[config.mk]
export PLATFORM = asap7
export DESIGN_NAME = decomp_poly_ctrl
export DESIGN_NICKNAME = d
export VERILOG_FILES = /design/src/rtl/decomp_pkg.sv /design/src/rtl/decomp_skid_fifo.sv /design/src/rtl/decomp_poly_ctrl.sv
export SDC_FILE = /design/constraint.sdc
export NUM_CORES = 1
export LEC_CHECK = 0
export ABC_AREA = 1
export ABC_CLOCK_PERIOD_IN_PS = 356
export BUFFER_PORTS_ARGS = -buffer_cell BUFx3_ASAP7_75t_R
export CORE_ASPECT_RATIO = 0.5
export CORE_UTILIZATION = 40
export CORNER = TC
export CTS_BUF_LIST = BUFx2_ASAP7_75t_R
export DETAILED_ROUTE_END_ITERATION = 16
export PLACE_DENSITY = 0.65
export SYNTH_ARGS = -nofsm -noshare
export SYNTH_HDL_FRONTEND = slang
export SYNTH_SLANG_ARGS = --single-unit
[constraint.sdc]
# times in ps, capacitances in fF
create_clock -name clk -period 356 [get_ports clk]
set_input_delay 17.8 -clock clk [delete_from_list [all_inputs] [get_ports clk]]
set_output_delay 17.8 -clock clk [all_outputs]
set_load 2 [all_outputs]
[src/rtl/decomp_pkg.sv]
// Shared definitions for the polynomial decomposition sequencer.
// Holds the security-level encodings, the default datapath and polynomial
// dimensions, and the controller state encoding.
package decomp_pkg;

   localparam int unsigned N_COEFF = 256;
   localparam int unsigned ADDR_W  = 8;
   localparam int unsigned COEFF_W = 24;
   localparam int unsigned SKID_D  = 2;

   localparam logic [2:0] SEC_LVL_0 = 3'd0;
   localparam logic [2:0] SEC_LVL_2 = 3'd2;

   typedef enum logic [1:0] {
      StIdle,
      StRun,
      StDrain,
      StDone
   } ctrl_state_e;

endpackage

[src/rtl/decomp_skid_fifo.sv]
// Small read-return FIFO that absorbs coefficient RAM data while the decomposer stalls.
// Ports:
//   clk, rst  clock and asynchronous active-low reset
//   clr_i     synchronous flush (pointers and count to zero)
//   push_i    write data_i at the tail
//   data_i    incoming coefficient
//   pop_i     drop the head entry (only when not empty)
//   data_o    head entry
//   count_o   occupancy
//   empty_o   occupancy is zero
module decomp_skid_fifo #(
   parameter int unsigned Depth = 2,
   parameter int unsigned Width = 24
) (
   input  logic                         clk,
   input  logic                         rst,
   input  logic                         clr_i,
   input  logic                         push_i,
   input  logic [Width-1:0]             data_i,
   input  logic                         pop_i,
   output logic [Width-1:0]             data_o,
   output logic [$clog2(Depth+1)-1:0]   count_o,
   output logic                         empty_o
);

   localparam int unsigned PtrW = (Depth > 1) ? $clog2(Depth) : 1;
   localparam int unsigned CntW = $clog2(Depth + 1);

   logic [Width-1:0] mem_q [Depth];
   logic [PtrW-1:0]  wr_ptr_q;
   logic [PtrW-1:0]  rd_ptr_q;
   logic [CntW-1:0]  count_q;

   function automatic logic [PtrW-1:0] ptr_inc(input logic [PtrW-1:0] p);
      return (p == PtrW'(Depth - 1)) ? '0 : p + 1'b1;
   endfunction

   always_ff @(posedge clk or negedge rst) begin
      if (!rst) begin
         wr_ptr_q <= '0;
         rd_ptr_q <= '0;
         count_q  <= '0;
         for (int i = 0; i < Depth; i++) begin
            mem_q[i] <= '0;
         end
      end else if (clr_i) begin
         wr_ptr_q <= '0;
         rd_ptr_q <= '0;
         count_q  <= '0;
      end else begin
         if (push_i) begin
            mem_q[wr_ptr_q] <= data_i;
            wr_ptr_q        <= ptr_inc(wr_ptr_q);
         end
         if (pop_i) begin
            rd_ptr_q <= ptr_inc(rd_ptr_q);
         end
         count_q <= count_q + CntW'(push_i) - CntW'(pop_i);
      end
   end

   assign data_o  = mem_q[rd_ptr_q];
   assign count_o = count_q;
   assign empty_o = (count_q == '0);

endmodule

[src/rtl/decomp_poly_ctrl.sv]
// Sequencer that streams one polynomial from the coefficient RAM through the decomposer
// and writes every (doa, dob) result pair to the result RAM at its source index.
// Ports:
//   clk, rst                    clock, asynchronous active-low reset
//   start, sec_lvl_in           job request (sampled in idle) and its security level
//   busy, done                  job in progress / one-cycle completion pulse
//   rd_en, rd_addr, rd_data     coefficient RAM read port (1-cycle latency)
//   dec_sec_lvl, dec_valid,
//   dec_di, dec_rdy_in          issue side of the decomposer
//   dec_valid_o, dec_doa,
//   dec_dob, dec_ready_o        retire side of the decomposer
//   wr_en, wr_addr,
//   wr_doa, wr_dob              result RAM write port
module decomp_poly_ctrl
   import decomp_pkg::*;
#(
   parameter int unsigned NCoeff = N_COEFF,
   parameter int unsigned AddrW  = ADDR_W,
   parameter int unsigned CoeffW = COEFF_W,
   parameter int unsigned SkidD  = SKID_D
) (
   input  logic              clk,
   input  logic              rst,
   input  logic              start,
   input  logic [2:0]        sec_lvl_in,
   output logic              busy,
   output logic              done,
   output logic              rd_en,
   output logic [AddrW-1:0]  rd_addr,
   input  logic [CoeffW-1:0] rd_data,
   output logic [2:0]        dec_sec_lvl,
   output logic              dec_valid,
   output logic [CoeffW-1:0] dec_di,
   input  logic              dec_rdy_in,
   input  logic              dec_valid_o,
   input  logic [CoeffW-1:0] dec_doa,
   input  logic [CoeffW-1:0] dec_dob,
   output logic              dec_ready_o,
   output logic              wr_en,
   output logic [AddrW-1:0]  wr_addr,
   output logic [CoeffW-1:0] wr_doa,
   output logic [CoeffW-1:0] wr_dob
);

   localparam int unsigned   CntW      = $clog2(SkidD + 1);
   localparam logic [AddrW:0] NCoeffCnt = (AddrW + 1)'(NCoeff);

   ctrl_state_e      state_q, state_d;
   logic [AddrW:0]   rd_cnt_q, rd_cnt_d;
   logic [AddrW:0]   wr_cnt_q, wr_cnt_d;
   logic [2:0]       sec_lvl_q, sec_lvl_d;
   logic             rd_pend_q;
   logic             fifo_clr;
   logic             fifo_pop;
   logic             fifo_empty;
   logic [CntW-1:0]  fifo_count;
   logic [CntW:0]    slots_used;

   decomp_skid_fifo #(
      .Depth (SkidD),
      .Width (CoeffW)
   ) u_skid (
      .clk     (clk),
      .rst     (rst),
      .clr_i   (fifo_clr),
      .push_i  (rd_pend_q),
      .data_i  (rd_data),
      .pop_i   (fifo_pop),
      .data_o  (dec_di),
      .count_o (fifo_count),
      .empty_o (fifo_empty)
   );

   assign dec_valid = !fifo_empty;
   assign fifo_pop  = dec_valid && dec_rdy_in;

   // Slots committed for the next cycle: stored entries plus the read returning now.
   // A same-cycle pop frees a slot, which keeps steady-state reads at one per cycle.
   assign slots_used = (CntW + 1)'(fifo_count) + (CntW + 1)'(rd_pend_q)
                       - (CntW + 1)'(fifo_pop);

   assign rd_en   = (state_q == StRun) && (rd_cnt_q < NCoeffCnt)
                    && (slots_used < (CntW + 1)'(SkidD));
   assign rd_addr = rd_cnt_q[AddrW-1:0];

   assign dec_ready_o = (state_q == StRun) || (state_q == StDrain);
   assign wr_en       = dec_valid_o && dec_ready_o;
   assign wr_addr     = wr_cnt_q[AddrW-1:0];
   assign wr_doa      = wr_en ? dec_doa : '0;
   assign wr_dob      = wr_en ? dec_dob : '0;

   assign busy        = (state_q != StIdle);
   assign done        = (state_q == StDone);
   assign dec_sec_lvl = sec_lvl_q;

   always_comb begin
      state_d   = state_q;
      rd_cnt_d  = rd_cnt_q;
      wr_cnt_d  = wr_cnt_q;
      sec_lvl_d = sec_lvl_q;
      fifo_clr  = 1'b0;
      if (rd_en) rd_cnt_d = rd_cnt_q + 1'b1;
      if (wr_en) wr_cnt_d = wr_cnt_q + 1'b1;
      unique case (state_q)
         StIdle: begin
            if (start) begin
               state_d   = StRun;
               rd_cnt_d  = '0;
               wr_cnt_d  = '0;
               sec_lvl_d = sec_lvl_in;
               fifo_clr  = 1'b1;
            end
         end
         StRun: begin
            if (rd_cnt_q == NCoeffCnt) state_d = StDrain;
         end
         StDrain: begin
            // Leave as the last write lands so no extra ready cycle follows it.
            if (wr_cnt_d == NCoeffCnt) state_d = StDone;
         end
         StDone: begin
            state_d = StIdle;
         end
         default: state_d = StIdle;
      endcase
   end

   always_ff @(posedge clk or negedge rst) begin
      if (!rst) begin
         state_q   <= StIdle;
         rd_cnt_q  <= '0;
         wr_cnt_q  <= '0;
         sec_lvl_q <= '0;
         rd_pend_q <= 1'b0;
      end else begin
         state_q   <= state_d;
         rd_cnt_q  <= rd_cnt_d;
         wr_cnt_q  <= wr_cnt_d;
         sec_lvl_q <= sec_lvl_d;
         rd_pend_q <= rd_en;
      end
   end

endmodule
==> reports/metrics.yaml, run 1 <==
syn_area_sq_um: 65.6
clkSinkCount: 76
cp_cell_sequence: "INVx1 -> AND3x1 -> INVx1 -> OAI21x1 -> AO21x1 -> NOR2x2 -> BUFx3"
grt_max_degree: 77
cp_slowest_cell: "DFFASRHQNx1"
diodes: 0
grt_overflow: 0
path_clk_slew_ps: 39
p_int_mw: 0.929
power.density_nw_per_um2: 17200
reg2reg_depth: 9
avgSynthCellArea_sq_um: 0.140
clkLatencyLatePin_ps: 66
cpPeakStageDelay_ps: 80
drtIter0Drc: 89
setup_viol: 0
ctsResizeCount: 0
die_w_microns: 20.1
startpoint_type: "register"
drive_above_1_share: 0.501
drc: 0
path_max_fanout: 15
seq_power_share: 0.292
vias_per_cell: 6.12
rsz0062_at_grt: "false"
drtPass1Iterations: 4
synth_top_area_share: 0.439
total_power_mw: 1.58
setup_tns_ps: 0
clockBufferDepth: 2
crit_required_ps: 338
fillCellCount: 876
cts-buffers-inserted: 9
core_area_sq_um: 161
hpwl_microns: 1070
status: "complete, no violations"
ir_drop_v: 0.00469
rows: 33
cp_top_family: "flip-flops"
routed_wirelength_microns: 1520
holdCritPathClass: "input port to async pin"
cts-htree-levels: 3
ys_seq_area_frac: 0.439
fmax_ghz: 2.93
tightest_slew_ps: 266
critPathBufInv: 3
period_share: 0.957
start_util: 0.408
pwr-share-clk: 0.078
die_area_sq_um: 222
cp.depth: 7
synth_seq_cells: 76
p_sw_mw: 0.655
final_nets: 884
track_usage: 0.0841
io_buffers: 176
switching_share: 0.413
crit_arrival_ps: 323
cts-root-buf: "BUFx2"
worst-setup-path-type: "register to output pin"
area_delta_synth_final_pct: 40.3
endpoint_kind: "output pin"
comb_power_share: 0.630
ys_types: 31
die_h_microns: 11.1
tritoncts: "done"
grt_pass1_vias: 5104
grt_pass1_wl_microns: 2440
num_vias: 5357
skew_ps: 6.55
slew_headroom: 0.170
yosysTopAreaCell: "DFFASRHQNx1"
slew_violations: 0
ys_warn_count: 1
wl_per_cell_microns: 1.74
min_period_ps: 341
hold_viol_final: 0
yosys-top-cells-area: "DFFASRHQNx1 44%, AND3x1 8.0%, AOI21x1 6.0%"
gp_congestion: 0.561
drv_cap: 0
p_leak_nw: 72.4
netlist_instances: 468
io_pins: 177
path_common_cell: "INVx1"
ant_nets: 0
## worst paths after layout
| check | start | end | slack [ps] |
|---|---|---|---|
| min in group clk | start | state_q[0]$_DFFE_PN0P_ | 7 |
| max reg2reg | u_skid.count_o[1]$_DFF_PN0_ | rd_cnt_q[7]$_DFF_PN0_ | 38 |
| min | rst | rd_cnt_q[1]$_DFF_PN0_ | 5 |
| min reg2reg | rd_cnt_q[8]$_DFF_PN0_ | rd_cnt_q[8]$_DFF_PN0_ | 57 |
| max in group asynchronous | rst | u_skid.mem_q[2]$_DFFE_PN0P_ | 273 |
| max | u_skid.count_o[1]$_DFF_PN0_ | rd_en | 15 |
## cell families after synthesis
group	share of synthesized area
flops	0.439
buf+inv	0.0887
compound gates	0.175
simple gates	0.281
other cells	0.000667
xor+xnor	0.0147
## metrics by stage
| step | hold slack [ps] | std cells | utilization | setup slack [ps] | cell area, sq um |
|---|---|---|---|---|---|
| finish | 5.05 | 875 | 0.572 | 15.2 | 92.0 |
| global route | 0.318 | 875 | 0.572 | 0.00114 | 92.0 |
| CTS | 0.232 | 865 | 0.568 | 14.4 | 91.3 |
| detailed placement | 41.4 | 747 | 0.514 | 48.4 | 82.7 |
| global placement | 41.1 | 747 | 0.514 | 53.4 | 82.7 |
| floorplan | -3.36 | 543 | - | 83.3 | 68.9 |
## sequential cells by signal, indices dropped and copies added, names as in the netlist
name             flops
u_skid.mem_q        48
wr_cnt_q             9
u_skid.count_o       2
u_skid.wr_ptr_q      1
dec_sec_lvl          3
rd_pend_q            1
rd_cnt_q             9
state_q              2
u_skid.rd_ptr_q      1
## area by class of cell
class                      count  area, sq um  share of cell area
multi-input combinational    313         30.9               0.336
tap                           66         1.92              0.0209
tie                           76         3.32              0.0361
inverter                      33         1.56              0.0170
clock buffer                  10        0.729             0.00793
sequential                    76         28.8               0.313
clock inverter                 6        0.408             0.00444
timing repair buffer         295         24.3               0.264
## layout by cell type (no fill, tap or decap), types with 11 or more instances in the layout
master and instances:
AND2x2 36, AO21x1 28, NAND2x1 38, DFFASRHQNx1 76, BUFx2 120, NOR2x1 41
TIEHIx1 76, AOI21x1 34, BUFx3 183, AND3x1 60, INVx1 30, OAI21x1 11
OA21x2 26
## cells in the mapped netlist
cell type / instances
NOR3x1: 4
NAND2x1: 38
AO21x1: 28
NAND3x2: 1
DFFASRHQNx1: 76
NAND2x2: 5
INVx4: 2
AND3x4: 1
AND3x2: 2
OR2x2: 1
BUFx3: 3
NOR2x2: 2
BUFx12f: 3
AOI21x1: 34
XNOR2x2: 2
BUFx6f: 5
AND4x1: 2
OA211x2: 1
OAI21x1: 11
XOR2x2: 4
AND2x2: 36
BUFx2: 34
OA21x2: 26
INVx3: 1
INVx1: 30
OR3x1: 2
TIEHIx1: 1
NAND3x1: 2
AO21x2: 10
AND3x1: 60
NOR2x1: 41
## routing by layer
layer / GRT usage / routed length (microns) / vias to the layer above
M1: - / - / 2111
M2: 0.188 / 585 / 2848
M3: 0.172 / 717 / 326
M4: 0.0287 / 159 / 72
M5: 0.0223 / 58 / 0
M6: 0 / 0 / 0
M7: 0 / 0 / -
## power groups by stage
stage          combinational (mW)  clock [mW]  sequential (mW)
2_1_floorplan               0.715           0            0.466
3_3_place_gp                0.919           0            0.482
3_5_place_dp                0.923           0            0.483
4_1_cts                      1.00       0.125            0.463
5_1_grt                      1.05       0.132            0.471
6_report                    0.998       0.123            0.463
## tightest hold or removal path: cells and delay by family
kind                   cells  cell delay (ps)
buffers and inverters      3              102
## repair_timing
action | CTS | global route
endpoints found under the hold margin | 90 | 19
setup endpoints to repair | 48 | 0
hold buffers | 100 | 10
setup buffers | 2 | 0
Note: power is estimated with default switching activity, not from simulation.
==> run 2, diff against run 1 <==
--- a/config.mk
+++ b/config.mk
@@ -5,7 +5,6 @@
 export SDC_FILE = /design/constraint.sdc
 export NUM_CORES = 1
 export LEC_CHECK = 0
-export ABC_AREA = 1
 export ABC_CLOCK_PERIOD_IN_PS = 356
 export BUFFER_PORTS_ARGS = -buffer_cell BUFx3_ASAP7_75t_R
 export CORE_ASPECT_RATIO = 0.5
@@ -14,6 +13,7 @@
 export CTS_BUF_LIST = BUFx2_ASAP7_75t_R
 export DETAILED_ROUTE_END_ITERATION = 16
 export PLACE_DENSITY = 0.65
+export SKIP_LAST_GASP = 1
 export SYNTH_ARGS = -nofsm -noshare
 export SYNTH_HDL_FRONTEND = slang
 export SYNTH_SLANG_ARGS = --single-unit
==> run 2 against run 1 <==
Wire length is 3.8% lower; register-to-register slack about the same; critical endpoint is now wr_dob[22]; largest power group is now registers; flip-flop and latch count unchanged; cell area is 2.4% lower.
==> reports/metrics.yaml, run 2 <==
holdCritPathClass: "input port to register"
yosysTopAreaCell: "DFFASRHQNx1"
gp_congestion: 0.591  # +5.4%
path_max_fanout: 49  # +34
hold_viol_final: 0  # unchanged
track_usage: 0.0826  # -0.00156
synth_seq_cells: 76  # unchanged
tightest_slew_ps: 266  # +0.0643 ps
grt_pass1_vias: 5165  # +1.2%
num_vias: 5347  # -0.19%
slew_headroom: 0.169  # -0.000201
power.density_nw_per_um2: 6380  # -63%
grt_pass1_wl_microns: 2350  # -4.0%
reg_top3: "u_skid.mem_q (48), rd_cnt_q (9), wr_cnt_q (9)"
place_inst: 753  # +0.80%
slew_violations: 0  # unchanged
die_area_sq_um: 215  # -3.2%
p_sw_mw: 0.206  # -69%
vias_per_cell: 6.10  # -0.30%
critPathBufInv: 3  # unchanged
routed_wirelength_microns: 1460  # -3.8%
p_int_mw: 0.367  # -61%
wl_per_cell_microns: 1.67  # -3.9%
grt_overflow: 0  # unchanged
crit_required_ps: 338  # about the same
final_common_cell: "BUFx3"
yosys-top-cells-area: "DFFASRHQNx1 46%, AND3x1 8.7%, AO21x1 7.9%"
seq_power_share: 0.431  # +0.139
cp_top_family: "buffers and inverters"
ys_seq_area_frac: 0.456  # +0.0170
final_nets: 887  # +0.34%
grt_max_degree: 77  # unchanged
r2r_slack_ps: 38  # about the same
diodes: 0  # unchanged
io_buffers: 176  # unchanged
drc: 0  # unchanged
regMostFlops: "u_skid.mem_q"
layout_common_cells: "183 x BUFx3, 116 x BUFx2, 76 x DFFASRHQNx1, 76 x TIEHIx1, 63 x AND3x1"
fin_util: 0.587  # +0.0142
netlist_instances: 476  # +1.7%
ys_types: 28  # -9.7%
rsz0062_at_grt: "false"
period_share: 0.943  # -0.0148
tritoncts: "done"
crit_arrival_ps: 318  # -5 ps
yosys-top-cells-count: "76 x DFFASRHQNx1, 63 x AND3x1, 57 x AO21x1, 57 x INVx1, 51 x NOR2x1"
fin_cells: 876  # +0.11%
cts-root-buf: "BUFx2"
synth_top_area_share: 0.456  # +0.0170
cp_slowest_cell: "DFFASRHQNx1"
cts-htree-levels: 3  # unchanged
skew_ps: 6.89  # +0.346 ps
synth_most_common_cell: "DFFASRHQNx1"
worst-setup-path-type: "register to output pin"
setup_viol: 0  # unchanged
die_h_microns: 10.9  # -1.5%
clockBufferDepth: 2  # unchanged
path_clk_slew_ps: 38  # about the same
status: "complete, no violations"
setup_tns_ps: 0  # unchanged
ys_warn_count: 1  # unchanged
switching_share: 0.359  # -0.0542
p_leak_nw: 82.6  # +14%
avgSynthCellArea_sq_um: 0.133  # -5.4%
largest_register_ffs: 48  # unchanged
clkSinkCount: 76  # unchanged
pwr-share-clk: 0.213  # +0.135
die_w_microns: 19.8  # -1.7%
cpPeakStageDelay_ps: 76  # -4 ps
core_area_sq_um: 153  # -4.8%
hpwl_microns: 1020  # -5.2%
synth_ff_type: "DFFASRHQNx1"
io_pins: 177  # unchanged
start_util: 0.413  # +0.00444
drtPass1Iterations: 3  # -1
ant_nets: 0  # unchanged
rows: 32  # -3.0%
cp_cell_sequence: "XNOR2x1 -> INVx1 -> BUFx4f -> AND3x1 -> BUFx3"
drive_above_1_share: 0.448  # -0.0523
comb_power_share: 0.357  # -0.273
startpoint_type: "register"
fillCellCount: 836  # -4.6%
cts-buffers-inserted: 9  # unchanged
ir_drop_v: 0.00190  # -60%
drtIter0Drc: 116  # +30%
syn_area_sq_um: 63.1  # -3.7%
fmax_ghz: 2.98  # +1.6%
min_period_ps: 336  # -5.27 ps
drv_cap: 0  # unchanged
clkLatencyLatePin_ps: 65  # about the same
endpoint_kind: "output pin"
area_delta_synth_final_pct: 42.2
synthArstFlopShare: 1.00  # unchanged
==> run 2: cell count changes in the layout (fill, tap and decap cells not counted), sizes merged, moves of 13 or more <==
| cell | delta |
|---|---|
| AOI21 | -30 |
| INV | +24 |
| AND2 | -23 |
| AO21 | +19 |
| NAND2 | -13 |
==> run 2: final timing paths <==
| path | start | to | depth (start not counted) |
|---|---|---|---|
| max | state_q[0]$_DFFE_PN0P_ | wr_dob[22] | 5 |
| min | rd_data[0] | u_skid.mem_q[24]$_DFFE_PN0P_ | 4 |
| max reg2reg | wr_cnt_q[3]$_DFF_PN0_ | state_q[0]$_DFFE_PN0P_ | 5 |
| min reg2reg | rd_cnt_q[8]$_DFF_PN0_ | rd_cnt_q[8]$_DFF_PN0_ | 1 |
| max in group asynchronous | rst | u_skid.mem_q[46]$_DFFE_PN0P_ | 3 |
| min in group asynchronous | rst | rd_cnt_q[2]$_DFF_PN0_ | 3 |
==> run 2: logic make-up after synthesis <==
kind of cell / synth area share
other: 0.000693
AND/OR/NAND/NOR: 0.270
AO/OA/AOI/OAI: 0.151
XOR/XNOR: 0.0233
buffers and inverters: 0.0995
flip-flops: 0.456
==> run 2: layout make-up <==
class	count	area (sq um)	area share
tie	76	3.32	0.0370
timing repair buffer	292	24.1	0.269
multi-input combinational	295	28.0	0.312
sequential	76	28.8	0.321
clock inverter	6	0.408	0.00455
clock buffer	10	0.729	0.00812
tap	64	1.87	0.0208
inverter	57	2.49	0.0278
==> run 2: worst register-to-register path, stage delays in order, from the launching register on <==
cell and delay (ps):
DFFASRHQNx1 81, OR4x1 50, OR3x2 45, OR5x1 59
XOR2x2 43, AO31x2 22
==> run 2: timing repair <==
| action | 4_1_cts | 5_1_grt |
|---|---|---|
| setup buffers | 1 | 0 |
| hold endpoints to repair | 99 | 3 |
| hold buffers | 103 | 3 |
| endpoints found under the setup margin | 48 | 45 |
| gates resized for setup | 1 | 1 |
==> run 2: per-stage QoR <==
| stage | worst slack (ps) | hold slack, ps | instance area (sq um) | power (mW) |
|---|---|---|---|---|
| final | 20.4 | 13.7 | 89.8 | 0.573 |
| after global routing | 2.10 | 5.80 | 89.8 | 0.596 |
| after CTS | 11.7 | 0.689 | 89.5 | 0.578 |
| after detailed placement | 42.8 | 42.3 | 80.8 | 0.444 |
| after global placement | 47.3 | 42.1 | 80.8 | 0.444 |
| after floorplan | 51.9 | -3.36 | 66.4 | 0.383 |
==> run 2: layer usage <==
metal / vias to the layer above / track usage / wire length (microns)
M2: 2785 / 0.166 / 514
M5: 2 / 0.0245 / 56
M4: 80 / 0.0636 / 223
M3: 359 / 0.154 / 667
M6: 0 / 0 / 1
M1: 2121 / - / -
M7: - / 0 / 0
==> run 2: power by group through the flow <==
stage | sequential [mW] | combinational, mW | clock (mW)
after global placement | 0.254 | 0.190 | 0
after global routing | 0.248 | 0.215 | 0.133
after detailed placement | 0.254 | 0.190 | 0
after CTS | 0.246 | 0.205 | 0.126
after floorplan | 0.253 | 0.130 | 0
final | 0.247 | 0.204 | 0.122
==> run 3, diff against run 2 <==
--- a/config.mk
+++ b/config.mk
@@ -7,7 +7,7 @@
 export LEC_CHECK = 0
 export ABC_CLOCK_PERIOD_IN_PS = 356
 export BUFFER_PORTS_ARGS = -buffer_cell BUFx3_ASAP7_75t_R
-export CORE_ASPECT_RATIO = 0.5
+export CORE_ASPECT_RATIO = 2
 export CORE_UTILIZATION = 40
 export CORNER = TC
 export CTS_BUF_LIST = BUFx2_ASAP7_75t_R
==> run 3 against run 2 <==
The run now ends with negative hold slack unresolved; clock skew is 0.31 ps lower; worst setup slack worse by 2.4 ps; register-to-register slack hardly changed; critical path type unchanged; via count is 0.22% higher; flip-flop and latch count stayed put; global-route usage is 0.67 points higher; critical endpoint is now wr_doa[9]; sequential power hardly changed; first-iteration DRC count is 16% lower; final cell count is 7.4% higher.
==> reports/metrics.yaml, run 3 (synthesis results as in run 2) <==
regArea_sq_um: 28.8  # unchanged
setup_tns_ps: 0  # unchanged
violations: "negative hold slack"
hold_viol_final: 2  # +2
fmax_ghz: 2.96  # -0.72%
io_buffers: 176  # unchanged
num_vias: 5359  # +0.22%
ir_drop_v: 0.00214  # +13%
drtIter0Drc: 98  # -16%
gp_congestion: 0.583  # -1.3%
startpoint_type: "register"
path_clk_slew_ps: 41  # +3 ps
drc: 0  # unchanged
die_area_sq_um: 215  # unchanged
io_pins: 177  # unchanged
slew_headroom: 0.0472  # -0.122
cpPeakStageDelay_ps: 75  # about the same
clkLatencyLatePin_ps: 69  # +3 ps
drtPass1Iterations: 4  # +1
period_share: 0.949  # +0.00684
multiInputGateArea_sq_um: 28.0  # unchanged
grt_pass1_vias: 5481  # +6.1%
regMostFlops: "u_skid.mem_q"
final_common_cell: "BUFx3"
drive_above_1_share: 0.448  # -0.000680
cp_slowest_cell: "DFFASRHQNx1"
vias_per_cell: 5.70  # -6.7%
path_max_fanout: 49  # unchanged
worst-setup-path-type: "register to output pin"
rsz0062_at_grt: "false"
reg2reg_to: "state_q[0]$_DFFE_PN0P_"
rows: 65  # +100%
holdWs_ps: -3.32  # -17.0 ps
core_area_sq_um: 155  # +1.6%
diodes: 0  # unchanged
cp_cell_sequence: "XNOR2x1 -> INVx1 -> BUFx4f -> AND3x1 -> BUFx3"
clkSinkCount: 76  # unchanged
wl_per_cell_microns: 1.65  # -1.3%
skew_ps: 6.58  # -0.308 ps
p_leak_nw: 82.7  # +0.19%
r2r_slack_ps: 37  # about the same
dp_slack_ps: 48.2  # +5.44 ps
setup_viol: 0  # unchanged
cts-htree-levels: 3  # unchanged
hpwl_microns: 1120  # +10%
final_nets: 886  # -0.11%
grt_max_degree: 77  # unchanged
clockBufferDepth: 2  # unchanged
tritoncts: "done"
ant_nets: 0  # unchanged
fillCellCount: 861  # +3.0%
die_h_microns: 19.8  # +82%
die_w_microns: 10.9  # -45%
largest_register_ffs: 48  # unchanged
reg_top3: "u_skid.mem_q (48), rd_cnt_q (9), wr_cnt_q (9)"
cts-buffers-inserted: 9  # unchanged
track_usage: 0.0893  # +0.00672
status: "complete, but fails checks"
layout_common_cells: "183 x BUFx3, 114 x BUFx2, 76 x DFFASRHQNx1, 76 x TIEHIx1, 63 x AND3x1"
crit_arrival_ps: 320  # +2 ps
area_delta_synth_final_pct: 45.7
r2r-start: "wr_cnt_q[3]$_DFF_PN0_"
holdCritPathClass: "input port to async pin"
min_period_ps: 338  # +2.44 ps
start_util: 0.406  # -0.00635
worst_slack_ps: 18.0  # -2.44 ps
grt_pass1_wl_microns: 2490  # +6.3%
cts-root-buf: "BUFx2"
tightest_slew_ps: 305  # +39.1 ps
drv_cap: 0  # unchanged
grt_overflow: 0  # unchanged
routed_wirelength_microns: 1550  # +6.0%
power.density_nw_per_um2: 6390  # +0.12%
slew_violations: 0  # unchanged
endpoint_kind: "output pin"
crit_required_ps: 338  # about the same
reg2reg_depth: 5  # unchanged
-- run 3: per-stage QoR --
step                      hold WS [ps]  instance area [sq um]  power (mW)  std cells   util
after floorplan                  -3.36                   66.4       0.383        551      -
after global placement            42.2                   82.8       0.445        820  0.533
after detailed placement          42.3                   82.8       0.447        820  0.533
after CTS                        0.247                   91.9       0.592        940  0.591
after global routing             0.485                   92.0       0.608        941  0.592
final                            -3.32                   92.0       0.587        941  0.592
-- run 3: where the power goes --
part	total (mW)	leakage, nW	internal, mW	switching [mW]
sequential	0.247	14.6	0.227	0.0196
clock	0.134	1.32	0.0356	0.0981
combinational	0.207	66.8	0.105	0.101
-- run 3: worst max path at each step --
stage	from	to	slack, ps	depth (start not counted)
2_1_floorplan	wr_cnt_q[0]$_DFF_PN0_	state_q[0]$_DFFE_PN0P_	52	5
3_3_place_gp	wr_cnt_q[3]$_DFF_PN0_	state_q[0]$_DFFE_PN0P_	53	5
3_5_place_dp	wr_cnt_q[3]$_DFF_PN0_	state_q[0]$_DFFE_PN0P_	48	5
4_1_cts	state_q[0]$_DFFE_PN0P_	wr_doa[9]	5	5
5_1_grt	state_q[0]$_DFFE_PN0P_	wr_doa[9]	2	5
6_report	state_q[0]$_DFFE_PN0P_	wr_doa[9]	18	5
-- run 3: layout make-up --
cell class / count / area share
Clock inverter: 7 / 0.00888
Inverter: 57 / 0.0271
Clock buffer: 9 / 0.00713
Sequential cell: 76 / 0.313
Tie cell: 76 / 0.0362
Tap cell: 130 / 0.0412
Timing Repair Buffer: 291 / 0.262
Multi-Input combinational cell: 295 / 0.304
-- run 3: repair_timing --
item	4_1_cts	5_1_grt
setup buffers	0	0
setup endpoints to repair	0	48
hold endpoints to repair	124	6
hold buffers	104	1
resized for setup	0	2
-- run 3: routing by layer --
layer / routed length (microns) / share of wire / up-vias / GRT usage
M7: 0 / 0 / - / 0
M6: 0 / 0 / 0 / 0
M5: 87 / 0.056 / 0 / 0.0393
M4: 171 / 0.11 / 83 / 0.0456
M3: 809 / 0.52 / 323 / 0.199
M2: 482 / 0.31 / 2835 / 0.151
M1: - / - / 2118 / -
-- run 3: worst max-delay path: cells and delay by family (launching register included) --
kind                   cells  cell delay (ps)
XOR/XNOR                   1               39
buffers and inverters      3               95
flip-flops                 1               75
AND/OR/NAND/NOR            1               35
